**src/rtl/spi_flash_master.sv**
```systemverilog
// SPI flash master on the rcpu IO bus: a DATA write shifts one byte out and one byte in (mode 0, MSB first).
// Latency: a transfer takes 16*CLK_DIV cycles from the accepting edge; register reads are combinational.
// Backpressure: none; a DATA write or CS change while busy is dropped and latched into ovr.
module spi_flash_master #(
  parameter int unsigned CLK_DIV  = 4,
  parameter int unsigned DATA_BIT = 9,
  parameter int unsigned STAT_BIT = 10
) (
  input  logic        clk,
  input  logic        reset,
  input  logic [0:15] io_address,
  input  logic        io_write_enable,
  input  logic        io_read_enable,
  input  logic [0:15] io_write_data,
  output logic [0:15] io_read_data,
  output logic        spi_sck,
  output logic        spi_mosi,
  input  logic        spi_miso,
  output logic        spi_cs_n
);

  typedef enum logic [1:0] {
    ST_IDLE,
    ST_LO,
    ST_HI
  } state_t;

  localparam logic [7:0] DIV_LAST = 8'(CLK_DIV - 1);

  state_t     state_q, state_d;
  logic [7:0] div_q, div_d;
  logic [2:0] bitcnt_q, bitcnt_d;
  logic [7:0] tx_shift_q, tx_shift_d;
  logic [7:0] rx_shift_q, rx_shift_d;
  logic [7:0] rx_byte_q, rx_byte_d;
  logic       sck_q, sck_d;
  logic       mosi_q, mosi_d;
  logic       cs_n_q, cs_n_d;
  logic       ovr_q, ovr_d;

  logic       busy;
  logic       wr_data;
  logic       wr_stat;

  // The read strobe and upper write byte carry no information for this peripheral.
  logic       unused_inputs;
  assign unused_inputs = ^{io_read_enable, io_write_data[0:7]};

  assign busy    = (state_q != ST_IDLE);
  assign wr_data = io_write_enable & io_address[DATA_BIT];
  assign wr_stat = io_write_enable & io_address[STAT_BIT];

  assign spi_sck  = sck_q;
  assign spi_mosi = mosi_q;
  assign spi_cs_n = cs_n_q;

  // Register read mux; with both selects set the two registers are ORed.
  always_comb begin
    io_read_data = '0;
    if (io_address[DATA_BIT]) begin
      io_read_data[8:15] = rx_byte_q;
    end
    if (io_address[STAT_BIT]) begin
      io_read_data = io_read_data | {13'd0, ovr_q, busy, cs_n_q};
    end
  end

  // STATUS write is applied first, then the DATA start; the SCK sequencer runs after that.
  always_comb begin
    state_d    = state_q;
    div_d      = div_q;
    bitcnt_d   = bitcnt_q;
    tx_shift_d = tx_shift_q;
    rx_shift_d = rx_shift_q;
    rx_byte_d  = rx_byte_q;
    sck_d      = sck_q;
    mosi_d     = mosi_q;
    cs_n_d     = cs_n_q;
    ovr_d      = ovr_q;

    if (wr_stat) begin
      if (io_write_data[14]) begin
        ovr_d = 1'b0;
      end
      if (!busy) begin
        cs_n_d = io_write_data[15];
      end else if (io_write_data[15] != cs_n_q) begin
        // Moving CS under a live transfer would corrupt the flash command.
        ovr_d = 1'b1;
      end
    end
    if (wr_data && busy) begin
      ovr_d = 1'b1;
    end

    case (state_q)
      ST_IDLE: begin
        if (wr_data) begin
          tx_shift_d = io_write_data[8:15];
          mosi_d     = io_write_data[8];
          div_d      = '0;
          bitcnt_d   = '0;
          state_d    = ST_LO;
        end
      end
      ST_LO: begin
        if (div_q == DIV_LAST) begin
          sck_d      = 1'b1;
          rx_shift_d = {rx_shift_q[6:0], spi_miso};
          div_d      = '0;
          state_d    = ST_HI;
        end else begin
          div_d = div_q + 8'd1;
        end
      end
      ST_HI: begin
        if (div_q == DIV_LAST) begin
          sck_d = 1'b0;
          div_d = '0;
          if (bitcnt_q == 3'd7) begin
            rx_byte_d = rx_shift_q;
            state_d   = ST_IDLE;
          end else begin
            bitcnt_d   = bitcnt_q + 3'd1;
            tx_shift_d = {tx_shift_q[6:0], 1'b0};
            mosi_d     = tx_shift_q[6];
            state_d    = ST_LO;
          end
        end else begin
          div_d = div_q + 8'd1;
        end
      end
      default: begin
        state_d = ST_IDLE;
      end
    endcase
  end

  // State register; reset aborts any transfer on the same edge.
  always_ff @(posedge clk) begin
    if (reset) begin
      state_q    <= ST_IDLE;
      div_q      <= '0;
      bitcnt_q   <= '0;
      tx_shift_q <= '0;
      rx_shift_q <= '0;
      rx_byte_q  <= '0;
      sck_q      <= 1'b0;
      mosi_q     <= 1'b0;
      cs_n_q     <= 1'b1;
      ovr_q      <= 1'b0;
    end else begin
      state_q    <= state_d;
      div_q      <= div_d;
      bitcnt_q   <= bitcnt_d;
      tx_shift_q <= tx_shift_d;
      rx_shift_q <= rx_shift_d;
      rx_byte_q  <= rx_byte_d;
      sck_q      <= sck_d;
      mosi_q     <= mosi_d;
      cs_n_q     <= cs_n_d;
      ovr_q      <= ovr_d;
    end
  end

endmodule

```
**config.mk**
```make
export PLATFORM = ihp-sg13g2
export DESIGN_NAME = spi_flash_master
export DESIGN_NICKNAME = d
export VERILOG_FILES = /design/src/rtl/spi_flash_master.sv
export SDC_FILE = /design/constraint.sdc
export NUM_CORES = 1
export LEC_CHECK = 0
export BUFFER_PORTS_ARGS = -buffer_cell sg13g2_buf_2
export CORE_MARGIN = 30
export CORE_UTILIZATION = 54
export CTS_BUF_LIST = sg13g2_buf_4 sg13g2_buf_8 sg13g2_buf_16
export CTS_CLUSTER_SIZE = 5
export DETAILED_ROUTE_END_ITERATION = 8
export PLACE_DENSITY_LB_ADDON = 0.3
export SLEW_MARGIN = 20
export SYNTH_ARGS = -nofsm -noshare
export SYNTH_HDL_FRONTEND = slang
export SYNTH_SLANG_ARGS = --single-unit
```
**constraint.sdc**
```tcl
create_clock -name clk -period 1.3 [get_ports clk]
set_clock_uncertainty 0.1 [all_clocks]
set_input_delay 0.13 -clock clk [delete_from_list [all_inputs] [get_ports clk]]
set_output_delay 0.13 -clock clk [all_outputs]
set_load 0.02 [all_outputs]
```
==> flow_metrics.py, run 1 <==
metrics = {
    "synth": {
        "synth_largest_area_cell": "dfrbpq_1",
        "syn-mean-instance-area_um2": 15.6,
        "synth_flop_cell": "dfrbpq_1",
        "yosysWarnings": 1,
        "synth-seq-area-share_pct": 49.4,
        "ys_seq_elements": 40,
        "synth_area_mm2": 0.00397,
        "synth_top_cell_area_share_pct": 49.4,
        "netlist_instances": 254,
        "synth_common_cells": "40 x dfrbpq_1, 37 x a21oi_1, 32 x nand2_1",
        "yosysMostFrequentCell": "dfrbpq_1",
        "synth.distinct_cells": 33,
        "synth_area_leaders": "dfrbpq_1 49%, a21oi_1 8.5%, nand2_1 5.9%, nand3_1 5.5%, mux2_1 4.1%",
    },
    "global_route": {
        "track_usage_pct": 4.89,
        "antenna_found_initial": 0,
        "grt_first_pass_wirelength_um": 11900,
        "grt_pass1_vias": 1955,
        "grt_max_degree": 9,
        "grt_overflow": 0,
    },
    "cells_and_area": {
        "ff_latch_area_mm2": 0.00196,
        "fill_cells": 383,
        "drive_above_1_share_pct": 11.6,
        "area_growth_syn_to_layout_pct": 19.7,
        "nets": 384,
        "multi_input_area_mm2": 0.00174,
        "design_area_mm2": 0.00475,
        "final_core_util_pct": 66.8,
        "antenna_cells": 0,
    },
    "setup_path": {
        "cp_max_fo": 5,
        "cp-end-kind": "flop",
        "arrival_ns": 1.23,
        "reg2regPathDepth": 6,
        "startpoint_type": "flop",
        "critical_path_required_ns": 1.30,
        "crit_type": "flop to flop",
    },
    "floorplan": {
        "nWellTaps": 0,
        "die-height_um": 146,
        "io_pins": 56,
        "die-area_mm2": 0.0212,
        "die_w_um": 146,
        "coreArea_mm2": 0.00711,
        "rows": 22,
        "initial_utilization_pct": 55.8,
    },
    "worst_hold_path": {
        "worst_hold_path_type": "input pin to flop",
        "holdPathStages": 3,
    },
    "route": {
        "wl_um": 7430,
        "drcViolationCount": 0,
        "viasPerCell": 5.47,
        "wl_metal3_um": 2640,
        "drtPass1Iterations": 4,
        "wl_metal2_um": 4590,
        "wl_per_cell_um": 21.5,
        "postRouteAntennaNets": 0,
        "drt-initial-drc-count": 110,
        "routed.top_layer": "Metal4",
        "vias": 1887,
        "metal4_length_um": 194,
    },
    "clock_network": {
        "cts-root-buf": "buf_4",
        "clockBufferDepth": 2,
        "clk_latency_ns": 0.23,
        "cts_made_buffers": 9,
        "htreeDepth": 3,
        "cts_sinks": 40,
        "clk_pin_slew_worst_paths_ns": 0.04,
        "cts_tree": "built",
    },
    "pwr": {
        "p_per_area_mw_per_mm2": 498,
        "ir_drop_mv": 4.53,
        "p_total_w": 0.00236,
        "power.leakage_nw": 162,
    },
    "timing": {
        "hold_viol_final": 0,
        "setup_viol": 0,
        "tightest_slew_ns": 0.256,
        "timing.final.crit_share_pct": 94.7,
        "drv_fanout": 0,
        "timing.slew.headroom_pct": 89.8,
        "drv_slew": 0,
        "layout_setup_ws_ns": 0.0687,
        "period_minus_slack_ns": 1.23,
        "fin_setup_tns_ns": 0,
        "fmax_mhz": 812,
    },
    "place": {
        "dp_hpwl_um": 5880,
        "post-place-ws_ns": 0.0848,
        "place_area_mm2": 0.00453,
        "gp_congestion": 0.475,
        "port_buffers": 24,
    },
    "job": {
        "max_cap_viol_count": 0,
    },
    "run_status": {
        "status": "finished, final reports clean",
    },
}
## area by class of cell
cell class,count,area share [%]
Sequential cell,40,41.3
Multi-Input combinational cell,181,36.6
Timing Repair Buffer,60,11.2
Inverter,7,0.802
Tie cell,48,7.34
Clock buffer,9,2.75
## report_power, final
group	total [W]	switching, W	internal [W]
sequential	0.00170	0.00000985	0.00169
clock	0.000512	0.000258	0.000253
combinational	0.000156	0.0000951	0.0000607
## state kept, by name, indices dropped and copies added (netlist names)
name        cells
spi_cs_n        1
spi_sck         1
tx_shift_q      7
rx_byte_q       8
ovr_q           1
state_q         2
bitcnt_q        3
rx_shift_q      8
spi_mosi        1
div_q           8
## placed cells by master (no fill, tap or decap)
cell,count
a21o_1,4
a21oi_1,37
a221oi_1,1
a22oi_1,4
and2_1,9
and3_2,1
and4_1,1
buf_1,29
buf_2,26
buf_4,10
buf_8,1
dfrbpq_1,40
dlygate4sd3_1,3
inv_1,7
mux2_1,9
nand2_1,32
nand2b_1,3
nand3_1,24
nand3b_1,1
nand4_1,2
nor2_1,10
nor2b_1,11
nor2b_2,1
nor3_1,3
nor4_1,1
nor4_2,1
o21ai_1,18
or2_1,2
or3_1,2
or4_1,2
tiehi,40
tielo,8
xnor2_1,1
xor2_1,1
## routing by layer
layer	GRT usage, %	vias up
Metal1	-	1032
Metal2	14.1	816
Metal3	6.32	39
Metal4	0.0210	0
Metal5	0	-
## worst max-delay path: stages (launching register included)
cell and delay (ns):
dfrbpq_1 0.23, and2_1 0.16, nand3_1 0.11, buf_1 0.12, buf_2 0.11, o21ai_1 0.15
a21oi_1 0.12
## stage by stage
step	hold slack [ns]	std cells
final	0.0191	345
after global routing	0.0225	345
after CTS	0.0186	340
after detailed placement	0.179	328
after global placement	0.175	328
after floorplan	0.130	300
## cell families (layout without fill, tap and decap cells)
kind of cell,Yosys count,count (layout),synth area share (%)
simple gates,106,106,23.7
compound gates,64,64,15.3
flops,40,40,49.4
buf+inv,31,76,6.40
mux,9,9,4.12
other cells,2,48,0.366
xor+xnor,2,2,0.732
## timing repair
item	in CTS	in global routing
gates resized for setup	0	2
endpoints found under the setup margin	0	10
hold buffers	3	0
hold endpoints to repair	3	0
setup buffers	0	5
## worst paths after layout
check                                     start      endpoint  slack (ns)
worst max-delay path                   div_q[1]  rx_byte_q[2]        0.07
worst min-delay path            io_write_enable         ovr_q        0.02
worst max register to register         div_q[1]  rx_byte_q[2]        0.07
worst min register to register      bitcnt_q[2]   bitcnt_q[2]        0.19
Note: power is estimated with default switching activity, not from simulation.
==> run 2: changes to the inputs <==
--- a/config.mk
+++ b/config.mk
@@ -11,7 +11,7 @@
 export CTS_BUF_LIST = sg13g2_buf_4 sg13g2_buf_8 sg13g2_buf_16
 export CTS_CLUSTER_SIZE = 5
 export DETAILED_ROUTE_END_ITERATION = 8
-export PLACE_DENSITY_LB_ADDON = 0.3
+export PLACE_DENSITY = 0.81
 export SLEW_MARGIN = 20
 export SYNTH_ARGS = -nofsm -noshare
 export SYNTH_HDL_FRONTEND = slang
==> flow_metrics.py, run 2 (synthesized netlist as in run 1, its figures left out) <==
metrics = {
    "global_route": {
        "antenna_found_initial": 0,
        "grt_pass1_vias": 1842,
        "track_usage_pct": 4.65,
        "grt_overflow": 0,
        "grt_max_degree": 9,
        "grt_first_pass_wirelength_um": 11200,
    },
    "setup_path": {
        "cp_max_fo": 4,
        "r2r-start": "div_q[2]",
        "startpoint_type": "flop",
        "crit_type": "flop to flop",
        "cp-end-kind": "flop",
        "cp-startpoint": "div_q[2]",
        "arrival_ns": 1.19,
        "critical_path_required_ns": 1.28,
    },
    "timing": {
        "fmax_mhz": 825,
        "period_minus_slack_ns": 1.21,
        "tightest_slew_ns": 0.344,
        "hold_viol_final": 0,
        "rsz0062_at_grt": "no",
        "fin_setup_tns_ns": 0,
        "drv_fanout": 0,
        "setup_viol": 0,
        "timing.final.crit_share_pct": 93.3,
        "drv_slew": 0,
        "timing.slew.headroom_pct": 86.3,
        "layout_setup_ws_ns": 0.0874,
    },
    "clock_network": {
        "cts_tree": "built",
        "clockBufferDepth": 2,
        "cts_sinks": 40,
        "cts_made_buffers": 9,
        "clk_pin_slew_worst_paths_ns": 0.04,
        "htreeDepth": 3,
        "clk_latency_ns": 0.23,
        "cts-root-buf": "buf_4",
    },
    "cells_and_area": {
        "fin_cells": 339,
        "area_growth_syn_to_layout_pct": 18.5,
        "nets": 378,
        "layout_common_cells": "40 x dfrbpq_1, 40 x tiehi, 37 x a21oi_1, 32 x nand2_1, 28 x buf_2",
        "fill_cells": 365,
        "antenna_cells": 0,
        "top_regs": "div_q: 8 flops, rx_byte_q: 8 flops, rx_shift_q: 8 flops",
        "design_area_mm2": 0.00470,
        "multi_input_area_mm2": 0.00174,
        "drive_above_1_share_pct": 12.1,
        "ff_latch_area_mm2": 0.00196,
    },
    "route": {
        "wl_per_cell_um": 20.9,
        "drtPass1Iterations": 4,
        "viasPerCell": 5.41,
        "wl_um": 7080,
        "vias": 1833,
        "drcViolationCount": 0,
        "postRouteAntennaNets": 0,
        "drt-initial-drc-count": 66,
    },
    "place": {
        "dp_hpwl_um": 5660,
        "gp_congestion": 0.485,
        "numPlacedInstances": 326,
        "place_area_mm2": 0.00451,
        "port_buffers": 24,
        "post-place-ws_ns": 0.0816,
    },
    "pwr": {
        "power_frac_clock_pct": 21.7,
        "p_sw_w": 0.000364,
        "p_per_area_mw_per_mm2": 503,
        "p_int_w": 0.00200,
        "ir_drop_mv": 5.47,
        "power.leakage_nw": 168,
        "switching_share_pct": 15.4,
        "seqPwrFrac_pct": 71.7,
        "combPwrFrac_pct": 6.7,
        "p_total_w": 0.00236,
    },
    "floorplan": {
        "die-height_um": 146,
        "die-area_mm2": 0.0212,
        "nWellTaps": 0,
        "io_pins": 56,
        "initial_utilization_pct": 55.8,
        "rows": 22,
        "die_w_um": 146,
        "coreArea_mm2": 0.00711,
    },
    "run_status": {
        "status": "finished, final reports clean",
    },
    "job": {
        "max_cap_viol_count": 0,
    },
    "worst_hold_path": {
        "min_from": "io_write_enable",
        "worst_hold_path_type": "input pin to flop",
    },
}
run 2: cell types whose count changed in the layout (fill, tap and decap cells not counted), sizes merged:
cell	previous run	this run
buf	66	60
run 2: final timing paths:
kind / depth (start not counted) / slack [ns] / to
max: 5 / 0.09 / bitcnt_q[1]
min: 3 / 0.03 / ovr_q
max reg2reg: 5 / 0.09 / bitcnt_q[1]
min reg2reg: 2 / 0.20 / rx_shift_q[7]
run 2: stage by stage:
| step | util [%] | hold slack (ns) |
|---|---|---|
| 2_1_floorplan | - | 0.130 |
| 3_5_place_dp | 63.4 | 0.189 |
| 4_1_cts | 66.0 | 0.0173 |
| 6_report | 66.1 | 0.0303 |
| 5_1_grt | 66.1 | 0.0168 |
| 3_3_place_gp | 63.4 | 0.174 |
run 2: worst max-delay path: stages, from the launching register on:
cell and delay (ns):
dfrbpq_1 0.19, buf_1 0.10, nor4_1 0.17, and4_1 0.26
a21oi_1 0.10, a221oi_1 0.15
run 2: cell type report:
cell class / instances / share of cell area (%)
clock buffers: 9 / 2.78
inverters: 7 / 0.811
multi-input cells: 181 / 37.0
flip-flops and latches: 40 / 41.7
tie cells: 48 / 7.41
repair buffers: 54 / 10.3
run 2: routing by layer:
| metal | global-route usage (%) | up-vias | routed length [um] |
|---|---|---|---|
| Metal3 | 6.39 | 43 | 2640 |
| Metal5 | 0 | - | 0 |
| Metal2 | 12.7 | 767 | 4180 |
| Metal4 | 0.273 | 0 | 263 |
| Metal1 | - | 1023 | - |
run 2: timing repair:
item                                   4_1_cts  5_1_grt
gates resized for setup                      0        1
setup endpoints to repair                    0        9
setup buffers                                0        1
hold buffers                                 3        0
endpoints found under the hold margin        5        0
run 2: power by group through the flow:
stage	Clock [W]	Sequential (W)	Combinational [W]
detailed placement	0	0.00171	0.000147
floorplan	0	0.00171	0.000105
global placement	0	0.00171	0.000145
CTS	0.000531	0.00169	0.000154
global route	0.000573	0.00169	0.000175
finish	0.000512	0.00169	0.000158
==> run 3: changes to the inputs <==
==> constraint.sdc (replaced) <==
create_clock -name clk -period 1.3 [get_ports clk]
set_clock_uncertainty 0.1 [all_clocks]
set_input_delay 0.13 -clock clk [delete_from_list [all_inputs] [get_ports clk]]
set_output_delay 0.13 -clock clk [all_outputs]
set_load 0.05 [all_outputs]
==> flow_metrics.py, run 3 (synthesized netlist as in run 1, its figures left out) <==
metrics = {
    "route": {
        "vias": 1836,
        "wl_um": 7080,
        "wl_metal2_um": 4170,
        "routed.top_layer": "Metal4",
        "viasPerCell": 5.42,
        "drtPass1Iterations": 4,
        "drt-initial-drc-count": 66,
        "wl_metal3_um": 2640,
        "wl_per_cell_um": 20.9,
        "postRouteAntennaNets": 0,
        "drcViolationCount": 0,
        "metal4_length_um": 263,
    },
    "timing": {
        "fin_setup_tns_ns": 0,
        "setup_viol": 0,
        "drv_slew": 0,
        "rsz0062_at_grt": "no",
        "drv_fanout": 0,
        "tightest_slew_ns": 0.344,
        "hold_viol_final": 0,
        "fmax_mhz": 825,
        "period_minus_slack_ns": 1.21,
        "timing.slew.headroom_pct": 86.3,
        "timing.final.crit_share_pct": 93.3,
    },
    "floorplan": {
        "die-height_um": 146,
        "die_w_um": 146,
        "rows": 22,
        "initial_utilization_pct": 55.8,
        "die-area_mm2": 0.0212,
        "coreArea_mm2": 0.00711,
        "nWellTaps": 0,
        "io_pins": 56,
    },
    "clock_network": {
        "clk_latency_ns": 0.23,
        "cts_sinks": 40,
        "htreeDepth": 3,
        "cts_tree": "built",
        "cts_made_buffers": 9,
        "clk_pin_slew_worst_paths_ns": 0.04,
        "clockBufferDepth": 2,
        "cts-root-buf": "buf_4",
    },
    "cells_and_area": {
        "area_growth_syn_to_layout_pct": 18.5,
        "nets": 378,
        "layout_commonest_cell": "tiehi",
        "final_core_util_pct": 66.2,
        "antenna_cells": 0,
        "drive_above_1_share_pct": 12.4,
        "top_regs": "div_q: 8 flops, rx_byte_q: 8 flops, rx_shift_q: 8 flops",
        "design_area_mm2": 0.00470,
        "layout_common_cells": "40 x tiehi, 39 x dfrbpq_1, 37 x a21oi_1, 32 x nand2_1, 28 x buf_2",
    },
    "setup_path": {
        "arrival_ns": 1.19,
        "r2r_slack_ns": 0.09,
        "r2r-start": "div_q[2]",
        "slowest_delay_ns": 0.26,
        "cp_max_fo": 4,
        "critPathSlowestCell": "and4_1",
        "cp-end-kind": "flop",
        "path_cells": "buf_1 -> nor4_1 -> and4_1 -> a21oi_1 -> a221oi_1",
        "crit_type": "flop to flop",
        "reg2regPathDepth": 5,
        "reg2reg_to": "bitcnt_q[1]",
        "critical_path_required_ns": 1.28,
        "startpoint_type": "flop",
    },
    "pwr": {
        "combPwrFrac_pct": 7.5,
        "power.leakage_nw": 168,
        "ir_drop_mv": 5.46,
        "p_per_area_mw_per_mm2": 507,
        "switching_share_pct": 16.1,
        "p_int_w": 0.00200,
        "power_frac_clock_pct": 21.5,
        "seqPwrFrac_pct": 71.0,
        "p_sw_w": 0.000385,
    },
    "global_route": {
        "grt_first_pass_wirelength_um": 11200,
        "antenna_found_initial": 0,
        "grt_overflow": 0,
        "track_usage_pct": 4.65,
        "grt_max_degree": 9,
        "grt_pass1_vias": 1842,
    },
    "worst_hold_path": {
        "holdPathStages": 3,
        "worst_hold_path_type": "input pin to flop",
        "min_from": "io_write_enable",
        "whs_endpoint": "ovr_q",
    },
    "place": {
        "dp_hpwl_um": 5660,
        "port_buffers": 24,
        "gp_congestion": 0.485,
        "place_area_mm2": 0.00451,
    },
    "job": {
        "max_cap_viol_count": 0,
    },
    "run_status": {
        "status": "finished, final reports clean",
    },
}
-- run 3: cell types whose count changed in the layout (fill, tap and decap cells not counted) --
| cell | change |
|---|---|
| dfrbpq_2 | +1 |
| dfrbpq_1 | -1 |
-- run 3: routing by layer --
metal / vias to the layer above / track usage, %
Metal1: 1024 / -
Metal5: - / 0
Metal4: 0 / 0.273
Metal2: 769 / 12.7
Metal3: 43 / 6.39
-- run 3: through the flow --
step | total power (W) | hold WS [ns] | instances | worst slack, ns
finish | 0.00239 | 0.0303 | 339 | 0.0874
global route | 0.00246 | 0.0168 | 339 | 0.00164
CTS | 0.00240 | 0.0173 | 338 | 0.0567
detailed placement | 0.00188 | 0.189 | 326 | 0.0816
global placement | 0.00188 | 0.174 | 326 | 0.0932
floorplan | 0.00184 | 0.130 | 300 | 0.204
-- run 3: area by class of cell --
type / count / area [um2]
Timing Repair Buffer: 54 / 484
Clock buffer: 9 / 131
Sequential cell: 40 / 1960
Multi-Input combinational cell: 181 / 1740
Tie cell: 48 / 348
Inverter: 7 / 38.1
Fill cell: 364 / 2400
-- run 3: worst max path at each step --
stage,from,slack (ns),cells after the start,end
2_1_floorplan,state_q[1],0.20,6,div_q[4]
3_3_place_gp,div_q[7],0.09,5,rx_byte_q[2]
3_5_place_dp,bitcnt_q[1],0.08,5,tx_shift_q[3]
4_1_cts,state_q[1],0.06,5,io_read_data[14]
5_1_grt,div_q[2],0.002,5,div_q[7]
6_report,div_q[2],0.09,5,bitcnt_q[1]
-- run 3: power by group through the flow --
stage               registers [W]  clock network, W  logic [W]
finish                    0.00169          0.000512   0.000179
global placement          0.00171                 0   0.000167
CTS                       0.00169          0.000531   0.000175
floorplan                 0.00172                 0   0.000123
detailed placement        0.00171                 0   0.000168
global route              0.00169          0.000573   0.000196
-- run 3: what timing repair did --
action / in CTS / in global routing
hold endpoints to repair: 5 / 0
resized for setup: 0 / 2
setup buffers: 0 / 1
endpoints found under the setup margin: 0 / 10
hold buffers: 3 / 0
-- run 3: worst max-delay path: cells and delay by family, from the launching register on --
family / cells / cell delay, ns
buffers and inverters: 1 / 0.10
AOI/OAI and AO/OA: 2 / 0.25
and+or+nand+nor: 2 / 0.43
DFF: 1 / 0.19
